`src/rtl/ro_freq_meter.sv`:
```
// Ring-oscillator frequency meter: enables the oscillator, warms it up, then counts
// synchronized rising edges of osc_in over a programmable window of clk cycles.
module ro_freq_meter #(
    parameter int unsigned CNT_W    = 16,
    parameter int unsigned GATE_W   = 16,
    parameter int unsigned WARM_CYC = 8
) (
    input  logic              clk,
    input  logic              rst,
    input  logic              start,
    input  logic [GATE_W-1:0] gate_cycles,
    input  logic              osc_in,
    output logic              ro_enable,
    output logic              busy,
    output logic              done,
    output logic [CNT_W-1:0]  count,
    output logic              overflow
);

    localparam int unsigned WarmW = $clog2(WARM_CYC) + 1;
    localparam logic [WarmW-1:0] WarmLast = WarmW'(WARM_CYC - 1);
    localparam logic [CNT_W-1:0] CntMax = '1;

    typedef enum logic [1:0] {StIdle, StWarmup, StMeasure, StDone} state_e;

    state_e            state_q, state_d;
    logic [GATE_W-1:0] gate_q, gate_d;
    logic [WarmW-1:0]  warm_q, warm_d;
    logic [CNT_W-1:0]  count_q, count_d;
    logic              ovf_q, ovf_d;
    logic              s1_q, s2_q, s3_q;
    logic              rise;

    // s3 only holds history; s1/s2 resolve metastability of the async oscillator.
    assign rise = s2_q & ~s3_q;

    always_comb begin
        state_d = state_q;
        gate_d  = gate_q;
        warm_d  = warm_q;
        count_d = count_q;
        ovf_d   = ovf_q;
        unique case (state_q)
            StIdle: begin
                if (start) begin
                    gate_d  = gate_cycles;
                    count_d = '0;
                    ovf_d   = 1'b0;
                    warm_d  = '0;
                    state_d = StWarmup;
                end
            end
            StWarmup: begin
                warm_d = warm_q + WarmW'(1);
                if (warm_q == WarmLast) begin
                    state_d = (gate_q == '0) ? StDone : StMeasure;
                end
            end
            StMeasure: begin
                gate_d = gate_q - GATE_W'(1);
                if (rise) begin
                    if (count_q == CntMax) begin
                        ovf_d = 1'b1;
                    end else begin
                        count_d = count_q + CNT_W'(1);
                    end
                end
                if (gate_q == GATE_W'(1)) begin
                    state_d = StDone;
                end
            end
            StDone: state_d = StIdle;
            default: state_d = StIdle;
        endcase
    end

    always_ff @(posedge clk) begin
        if (rst) begin
            state_q <= StIdle;
            gate_q  <= '0;
            warm_q  <= '0;
            count_q <= '0;
            ovf_q   <= 1'b0;
            s1_q    <= 1'b0;
            s2_q    <= 1'b0;
            s3_q    <= 1'b0;
        end else begin
            state_q <= state_d;
            gate_q  <= gate_d;
            warm_q  <= warm_d;
            count_q <= count_d;
            ovf_q   <= ovf_d;
            s1_q    <= osc_in;
            s2_q    <= s1_q;
            s3_q    <= s2_q;
        end
    end

    assign busy      = (state_q == StWarmup) || (state_q == StMeasure);
    assign ro_enable = busy;
    assign done      = (state_q == StDone);
    assign count     = count_q;
    assign overflow  = ovf_q;

endmodule

```
`config.mk`:
```
export PLATFORM = asap7
export DESIGN_NAME = ro_freq_meter
export DESIGN_NICKNAME = d
export VERILOG_FILES = /design/src/rtl/ro_freq_meter.sv
export SDC_FILE = /design/constraint.sdc
export NUM_CORES = 1
export LEC_CHECK = 0
export BUFFER_PORTS_ARGS = -buffer_cell BUFx2_ASAP7_75t_R
export CAP_MARGIN = 20
export CORE_MARGIN = 2.5
export CORE_UTILIZATION = 40
export CORNER = BC
export CTS_CLUSTER_SIZE = 28
export DETAILED_ROUTE_END_ITERATION = 12
export PLACE_DENSITY = 0.6
export SKIP_CTS_REPAIR_TIMING = 1
export SYNTH_ARGS = -nofsm -noshare
export SYNTH_HDL_FRONTEND = slang
export SYNTH_SLANG_ARGS = --single-unit
```
`constraint.sdc`:
```
# times in ps, capacitances in fF
create_clock -name clk -period 220 [get_ports clk]
set_input_delay 11 -clock clk [delete_from_list [all_inputs] [get_ports clk]]
set_output_delay 11 -clock clk [all_outputs]
set_load 2 [all_outputs]
```
Word-level counts from Yosys, hierarchy flattened
Cells that the tools add are included.
- logic and storage cells: 52
- register bits: 42
- input bits: 20
- output and inout port bits: 20
- muxes and demuxes: 17
- reduce and logical (&&, ||, !) cells: 10
- bitwise logic cells: 2
- eq/ne operators: 12
- add/subtract/negate cells: 3
- operators by type and width (cell ; number):
    $mux W16 ; 4
    $pmux W16 S2 ; 2
    $add A16 B1 Y16 const B ; 1
    $eq A16 B1 Y1 const B ; 1
    $eq A16 B16 Y1 const B ; 1
    $logic_not A16 Y1 ; 1
    $sub A16 B1 Y16 const B ; 1
    $ne A2 B2 Y1 const B ; 6
    $pmux W2 S4 ; 1
    $pmux W4 S2 ; 1
    $reduce_and A4 Y1 ; 2
    $mux W2 ; 3
    $add A4 B1 Y4 const B ; 1
    $eq A2 B2 Y1 const B ; 2
    $eq A4 B3 Y1 const B ; 1
    $mux W1 ; 4
    $mux W4 ; 1
    $reduce_and A2 Y1 ; 2
    $reduce_bool A2 Y1 ; 2
    $reduce_and A3 Y1 ; 1
    $eq A2 B1 Y1 const B ; 1
    $logic_not A2 Y1 ; 1
    $pmux W1 S2 ; 1
    $and A1 B1 Y1 ; 1
    other kinds (2) ; 2

Depth between registers and ports, before layout
Gate-level depths: netlist of the first run.
- depth after elaboration: 4
- mapped depth: 9
- gate-level depth less buffers: 6

Worst setup path before layout of the first run
Ideal clock, no wire load.
- path kind: reg-to-reg
- start: register count_q[5] (netlist: count[5])
- end: register count_q[11] (netlist: count[11])
- arrival: 226.2 ps
- required time: 204.8 ps
- clock period less this slack: 241.4 ps
- setup slack: -21.4 ps
- cell stages (with the launch flop): 8
- buffers on the path: 1
- library setup time: 15.2 ps
- cells stage by stage: DFFHQNx1 OR5x1 OR5x1 OA211x2 OA211x2 BUFx6f NAND3x2 AND3x2
- longest elaborated chain between the ends: 4
- elaborated cells between the ends (all ways): 7
- those cells by class: add/sub: 1; eq/ne: 2; mux: 3; reduce/logical: 1
- ends and longest elaborated chain (what ; line ; text):
    start, declared ; 29 ; logic [CNT_W-1:0] count_q, count_d;
    start signal, assigned ; 91 ; count_q <= count_d;
    $add A16 B1 Y16 ; 65 ; count_d = count_q + CNT_W'(1);
    $mux W16 ; 62 ; if (count_q == CntMax) begin
    $mux W16 ; 61 ; if (rise) begin
    $pmux W16 S2 ; 43 ; unique case (state_q)
Parallel ways exist; a longest one is shown, timed or not. The select of a mux whose other input is x is not followed.
A chain may end at the register's enable or synchronous reset.

Worst setup path in the final report of the first run
Same ends and word-level chain as after synthesis.

==> results of run 1 <==
==> sequential cells by signal (all words and copies together), names as in the netlist <==
register,cells
count,16
gate_q,16
overflow,1
s1_q,1
s2_q,1
s3_q,1
state_q,2
warm_q,4
==> metal layers <==
layer  global-route usage [%]  share of wire (%)
M3                       8.05                 47
M2                       10.4                 43
M6                          0                  0
M7                          0                  0
M4                       1.71                7.4
M5                       1.22                3.2
==> power by group through the flow <==
stage	Sequential, µW	Clock [µW]	Combinational [µW]
4_1_cts	309	142	103
2_1_floorplan	320	0	78.3
3_5_place_dp	320	0	103
3_3_place_gp	320	0	103
6_report	309	141	106
5_1_grt	310	149	112
==> through the flow <==
| step | worst slack (ps) | cell area [µm²] | hold slack [ps] | util (%) | std cells |
|---|---|---|---|---|---|
| after global routing | -6.32 | 41.9 | 3.02 | 50.9 | 426 |
| after CTS | -4.97 | 41.2 | -21.1 | 50.1 | 417 |
| after detailed placement | -5.78 | 40.7 | 25.3 | 49.4 | 409 |
| final | -1.37 | 41.9 | 3.34 | 50.9 | 426 |
| after global placement | -4.08 | 40.7 | 25.5 | 49.4 | 409 |
| after floorplan | -19.0 | 34.5 | 13.2 | - | 291 |
==> logic make-up (layout without fill, tap and decap cells) <==
logic type,Yosys count,count (layout)
AO/OA/AOI/OAI,85,85
AND/OR/NAND/NOR,90,90
XOR/XNOR,4,4
buffers and inverters,70,139
flip-flops,42,42
==> path summary, 6_finish.rpt <==
check,cells after the start,end
setup / recovery,6,count[11]
setup reg to reg,6,count[11]
hold / removal,4,s1_q
hold reg to reg,1,s2_q
==> cells in the final DEF (no fill, tap or decap), types with 5 or more instances in the layout <==
master / netlist / final
AND2x2: 17 / 17
AO221x1: 9 / 9
AND3x1: 16 / 16
OA211x2: 11 / 11
BUFx3: 0 / 25
NOR2x1: 17 / 17
AND4x1: 6 / 6
OR4x1: 5 / 5
BUFx2: 13 / 55
DFFHQNx1: 42 / 42
OA21x2: 12 / 12
INVx1: 56 / 56
AOI21x1: 7 / 7
AO32x1: 7 / 7
AO21x1: 23 / 23
NAND2x1: 8 / 8
OR3x1: 9 / 9
OAI21x1: 11 / 11
==> cell type report <==
type | count | share of cell area (%)
Clock buffer | 7 | 1.22
Clock inverter | 1 | 0.174
Inverter | 56 | 5.85
Multi-Input combinational cell | 179 | 44.7
Sequential cell | 42 | 29.2
Tap cell | 66 | 4.59
Timing Repair Buffer | 75 | 14.3
==> critical path: stages (launching register included) <==
cell      delay, ps
DFFHQNx1         41
OR5x1            40
OR5x1            32
OA211x2          30
OA211x2          35
NAND3x2          13
AND3x2           21
==> results.tsv, run 1 <==
metric	value	unit
outcome	finished with violations	
violated checks	negative setup slack	
area taken by multi-input logic gates	18.7	µm²
Post-Syn Area	34.5	µm²
post-detailed-route DRC marker count	0	
post-synth top area share	35.5	%
most common cell in the netlist	INVx1	
post-synthesis adder-cell area fraction	0	%
Max transition margin	82.3	%
f_max	4.52	GHz
WP data required	252	ps
syn_area_per_cell	0.119	µm²
commonest register cell after synthesis	DFFHQNx1	
clk sinks	42	
synth top area cells	DFFHQNx1 (35%), INVx1 (7.1%), AO21x1 (5.8%)	
post-synthesis compound-gate area fraction	27.8	%
area grow syn2layout	21.4	%
routed vias/inst	6.34	
vias	2702	
M4 routed WL	56	µm
Reg clk slew, reported paths	29	ps
Clock Latency Late Sink	40	ps
simple logic cell fraction of the synthesized area	24.5	%
XOR/XNOR Fraction of Synth Area	1.90	%
post-route ant nets	0	
# fillers	467	
RSZ-0062 raised after global routing	true	
Mapped Nets	311	
Yosys reg bits	42	
Antenna Cells	0	
Tmin final	221	ps
sequential area share after synthesis	35.5	%
CP endpoint kind	register	
vias in the first global route	2419	
origin of the critical flop-to-flop path	count[5]	
Min-Delay Path Class	in2reg	
leakage	0.0267	µW
DIE HEIGHT	14.3	µm
Hold Crit Start	osc_in	
post-layout power	556	µW
CTS tree	built	
Die Span X	14.3	µm
total negative slack	-1.37	ps
setup slack after layout	-1.37	ps
top post-synthesis cells by count	INVx1 (56), DFFHQNx1 (42), AO21x1 (23), AND2x2 (17), NOR2x1 (17)	
routed wl M3	353	µm
share of layout cells above drive strength 1	37.2	%
Comb power frac	19.1	%
Num CTS Buffers	5	
IO Pins	40	
DIE AREA	204	µm²
area of the core	82.3	µm²
PortBufs	39	
Arrival @ worst endpoint	254	ps
final hold vios	0	
Worst Max-Slew Pin Slew	56.7	ps
CP Max Fanout	6	
maxcap violations	0	
cell area power density	13300	mW/mm²
starting DRC count in detailed routing	61	
Ys Warns	1	
starting density of the core	41.9	%
FFs w/ async S/R, synth	0	%
Crit Path Class	reg2reg	
GR Overflow Total	0	
Period Utilization, post-route	101	%
Final HPWL DP	586	µm
Int Pwr	395	µW
Final Slew Violations	0	
final WL	759	µm
switching power	161	µW
CTS root buf	BUFx2	
H-Tree Depth	2	
Cells after Synth	291	
first-pass GRT wire length	1210	µm
Net Sw Frac	28.9	%
Setup Viol. Count Final	1	
register area	12.2	µm²
crit path launch type	register	
wl on M2	325	µm
Worst Setup SP	count[5]	
Pre-antenna DRT Iters	3	
Tot GR Track Use	4.40	%
Nets	379	
Distinct cells, synth	31	
VDD IR-drop max	0.00301	V
Reg power frac	55.6	%
maximum number of pins on one net before global-route repair	23	
DR WL/cell	1.78	µm
FF-to-FF setup slack	-1	ps
Setup Skew	3.61	ps
maximum clock path buffer count	2	
clock share of power	25.3	%
row count	33	
main combinational cell family by area after synthesis	compound AO/OA/AOI/OAI gates	
gpl congestion	0.524	
Synth area leader	DFFHQNx1	
Note: power is estimated with default switching activity, not from simulation.
==> inputs of run 2 (changes only) <==
- CORE_ASPECT_RATIO: default -> 1.5
==> results.tsv, run 2 (same netlist as run 1, synthesis figures left out) <==
metric	value	unit	change
setup slack after layout	2.42	ps	+3.79 ps
VDD IR-drop max	0.00417	V	+39%
row count	41		+24%
vias in the first global route	2587		+6.9%
Period Utilization, post-route	98.9	%	-1.7 points
pre-CTS setup slack	-7.00	ps	-1.23 ps
fin util	51.3	%	+0.36 points
Num CTS Buffers	5		unchanged
post-route ant nets	0		unchanged
DR WL/cell	1.74	µm	-2.1%
Final Slew Violations	0		unchanged
Antenna Cells	0		unchanged
CTS tree	built		
IO Pins	40		unchanged
RR Endpoint	count[11]		
PortBufs	39		unchanged
Final HPWL DP	600	µm	+2.4%
Reg clk slew, reported paths	18	ps	-11 ps
sink of the worst hold path	count[14]		
Tot GR Track Use	4.59	%	+0.19 points
H-Tree Depth	2		unchanged
CP peak stage delay	40	ps	-2 ps
area grow syn2layout	23.5	%	
maximum clock path buffer count	2		unchanged
hold depth	3		-1
DIE AREA	206	µm²	+0.94%
CP Max Fanout	6		unchanged
Die Span X	12.6	µm	-12%
CP endpoint kind	register		
starting density of the core	41.5	%	-0.41 points
starting DRC count in detailed routing	53		-13%
maximum number of pins on one net before global-route repair	23		unchanged
Setup Viol. Count Final	0		-1
final cell count without fillers	443		+4.0%
crit path launch type	register		
commonest non-fill, non-tap cell in the layout	INVx1		
origin of the critical flop-to-flop path	count[4]		
area of the core	83.1	µm²	+0.99%
Cells after DPL	423		+3.4%
Min-Delay Path Class	in2reg		
CTS root buf	BUFx4		
Pre-antenna DRT Iters	2		-1
Setup Skew	2.18	ps	-1.43 ps
final hold vios	0		unchanged
reg2reg path depth	6		unchanged
RSZ-0062 raised after global routing	true		
outcome	complete, no violations		
post-detailed-route DRC marker count	0		unchanged
routed vias/inst	6.10		-3.8%
gpl congestion	0.516		-1.6%
WP data required	256	ps	+3 ps
most frequent cells in the layout	INVx1 (56), BUFx2 (50), DFFHQNx1 (42)		
Hold Crit Start	rst		
clk sinks	42		unchanged
FF-to-FF setup slack	2	ps	+4 ps
CP Cell Sequence	OR5x1 -> OR5x1 -> OA211x2 -> OA211x2 -> NAND3x2 -> AND3x2		
f_max	4.60	GHz	+1.7%
vias	2704		+0.074%
DIE HEIGHT	16.4	µm	+15%
Clock Latency Late Sink	42	ps	+2 ps
GR Overflow Total	0		unchanged
Min Hold Slack	1.86	ps	-1.48 ps
cell area power density	13500	mW/mm²	+1.8%
Tmin final	218	ps	-3.79 ps
Arrival @ worst endpoint	253	ps	about the same
Crit Path Class	reg2reg		
leakage	0.0270	µW	+1.3%
Max transition margin	79.4	%	-2.9 points
Worst Max-Slew Pin Slew	65.9	ps	+9.21 ps
Nets	381		+0.53%
final WL	773	µm	+1.8%
share of layout cells above drive strength 1	37.4	%	+0.17 points
first-pass GRT wire length	1240	µm	+3.2%
CP max-delay cell	DFFHQNx1		
maxcap violations	0		unchanged
==> run 2: changes by cell type in the layout (fill, tap and decap cells not counted) <==
cell and delta:
BUFx2 -5, BUFx4 +5, BUFx3 +2, INVx3 -1
==> run 2: layout make-up <==
type / instances / area (µm²)
timing repair buffer: 77 / 6.15
fill: 478 / 40.5
sequential: 42 / 12.2
inverter: 56 / 2.45
multi-input combinational: 179 / 18.7
tap: 82 / 2.39
clock buffer: 7 / 0.656
==> run 2: report_power, final <==
group          leakage, µW  switching [µW]  total (µW)  internal (µW)
Sequential         0.00686            10.8         310            299
Clock             0.000468            92.6         159           66.4
Combinational       0.0197            54.5         107           52.5
==> run 2: worst max path at each step <==
stage                     startpoint   endpoint  slack, ps  cells after the start
after floorplan             count[5]  count[11]        -19                      7
after global placement      count[5]  count[11]         -4                      6
after detailed placement    count[5]  count[11]         -7                      6
after CTS                   count[5]  count[11]         -3                      6
after global routing        count[4]  count[11]         -4                      6
final                       count[4]  count[11]          2                      6
==> run 2: metrics by stage <==
stage | total power [µW] | area, µm² | TNS [ps]
2_1_floorplan | 398 | 34.5 | -85.3
3_3_place_gp | 423 | 41.0 | -5.51
3_5_place_dp | 424 | 41.0 | -18.3
6_report | 576 | 42.6 | 0
4_1_cts | 575 | 41.6 | -6.49
5_1_grt | 592 | 42.6 | -4.42
==> run 2: critical path, delay by kind of cell, from the launching register on <==
family / cells / cell delay [ps]
AO/OA/AOI/OAI: 2 / 65
flip-flops: 1 / 40
AND/OR/NAND/NOR: 4 / 105
==> run 2: layer usage <==
layer	wire, µm	global-route usage, %	up-vias	share of wire, %
M1	-	-	1137	-
M2	280	8.69	1433	36
M3	413	10.2	106	53
M4	54	1.89	28	7.0
M5	26	1.39	0	3.4
M6	0	0	0	0
M7	0	0	-	0
==> inputs of run 3 (changes only) <==
- GPL_TIMING_DRIVEN: default -> 0
- clock period: 220 -> 180 ps (I/O delays scaled with it)
==> results.tsv, run 3 (same netlist as run 1, synthesis figures left out) <==
metric	value	unit	change
CTS tree	built		
Setup Skew	2.68	ps	+0.505 ps
DIE AREA	206	µm²	unchanged
GR Overflow Total	0		unchanged
Num CTS Buffers	5		unchanged
post-layout power	785	µW	+36%
Tot GR Track Use	4.75	%	+0.16 points
finished layout cell area	44.6	µm²	+4.7%
CP max-delay cell	DFFHQNx2		
CP Cell Sequence	OR5x1 -> OR5x1 -> OA211x2 -> OA211x2 -> NAND3x2 -> AND3x2		
starting density of the core	41.5	%	unchanged
outcome	finished with violations		
starting DRC count in detailed routing	80		+51%
crit path launch type	register		
Cells after DPL	412		-2.6%
gpl congestion	0.521		+1.1%
routed wl M3	435	µm	+5.3%
Arrival @ worst endpoint	273	ps	+20 ps
DR top layer	M5		
violated checks	negative setup slack		
Pre-antenna DRT Iters	3		+1
setup slack after layout	-57.7	ps	-60.1 ps
Worst Max-Slew Pin Slew	47.3	ps	-18.5 ps
maxcap violations	0		unchanged
wl on M2	314	µm	+12%
CP peak stage delay	50	ps	+10 ps
first-pass GRT wire length	1270	µm	+1.9%
maximum number of pins on one net before global-route repair	13		-43%
IO Pins	40		unchanged
final cell count without fillers	453		+2.3%
Crit Path Class	reg2reg		
cell area power density	17600	mW/mm²	+30%
WP data required	215	ps	-41 ps
vias in the first global route	2561		-1.0%
VDD IR-drop max	0.00492	V	+18%
Period Utilization, post-route	132	%	+33 points
Reg clk slew, reported paths	19	ps	about the same
pre-CTS setup slack	-71.5	ps	-64.5 ps
Min-Delay Path Class	in2reg		
placed cell area	40.2	µm²	-1.8%
Nets	391		+2.6%
CP endpoint kind	register		
Max transition margin	85.2	%	+5.8 points
PortBufs	39		unchanged
DR WL/cell	1.83	µm	+4.8%
CTS root buf	BUFx4		
Die Span X	12.6	µm	unchanged
vias	2759		+2.0%
Tmin final	238	ps	+20.1 ps
leakage	0.0292	µW	+8.1%
M4 routed WL	49	µm	-9.3%
clk sinks	42		unchanged
row count	41		unchanged
area grow syn2layout	29.2	%	
post-route ant nets	0		unchanged
Antenna Cells	0		unchanged
area of the core	83.1	µm²	unchanged
Min Hold Slack	1.52	ps	-0.344 ps
Final HPWL DP	630	µm	+5.0%
routed vias/inst	6.09		-0.22%
CP Max Fanout	6		unchanged
Final Slew Violations	0		unchanged
maximum clock path buffer count	2		unchanged
commonest non-fill, non-tap cell in the layout	BUFx2		
Setup Viol. Count Final	25		+25
DIE HEIGHT	16.4	µm	unchanged
RSZ-0062 raised after global routing	true		
post-detailed-route DRC marker count	0		unchanged
share of layout cells above drive strength 1	42.6	%	+5.2 points
final hold vios	0		unchanged
final WL	828	µm	+7.1%
f_max	4.21	GHz	-8.5%
H-Tree Depth	2		unchanged
most frequent cells in the layout	BUFx2 (55), INVx1 (54), DFFHQNx1 (38)		
Clock Latency Late Sink	43	ps	about the same
[run 3: cell types whose count changed in the layout (fill, tap and decap cells not counted), moves of 2 or more]
cell      delta
NAND2x2      +4
BUFx2        +5
BUFx6f       +3
NAND2x1      -4
DFFHQNx2     +4
INVx1        -2
BUFx12       +2
DFFHQNx1     -4
[run 3: final timing paths]
path,start,to,slack [ps],cells past startpoint
max,count[4],count[11],-58,6
min,rst,count[12],2,4
min reg2reg,s1_q,s2_q,34,1
max reg2reg,count[4],count[11],-58,6
[run 3: critical path: cells and delay by family (launching register included)]
family | cells | cell delay (ps)
compound gates | 2 | 67
flops | 1 | 50
simple gates | 4 | 111
[run 3: area by class of cell]
class                      instances  area, µm²
buffer                            13       1.28
timing repair buffer              74       5.82
fill                             483       38.5
tap                               82       2.39
sequential                        42       12.3
clock buffer                       7      0.977
inverter                          56       2.51
multi-input combinational        179       19.3
[run 3: stage by stage]
step	utilization [%]	TNS [ps]
floorplan	-	-728
global placement	48.4	-1072
detailed placement	48.4	-1065
CTS	49.6	-1078
global route	53.7	-961
finish	53.7	-821
[run 3: where the power goes]
part | switching, µW | internal [µW] | total, µW
Clock | 118 | 141 | 260
Sequential | 15.0 | 365 | 380
Combinational | 71.7 | 73.2 | 145
Total | 205 | 580 | 785
[run 3: routing by layer]
metal | track usage (%) | vias up
M7 | 0 | -
M6 | 0 | 0
M5 | 1.59 | 0
M4 | 1.97 | 21
M3 | 10.6 | 89
M2 | 8.78 | 1492
M1 | - | 1157
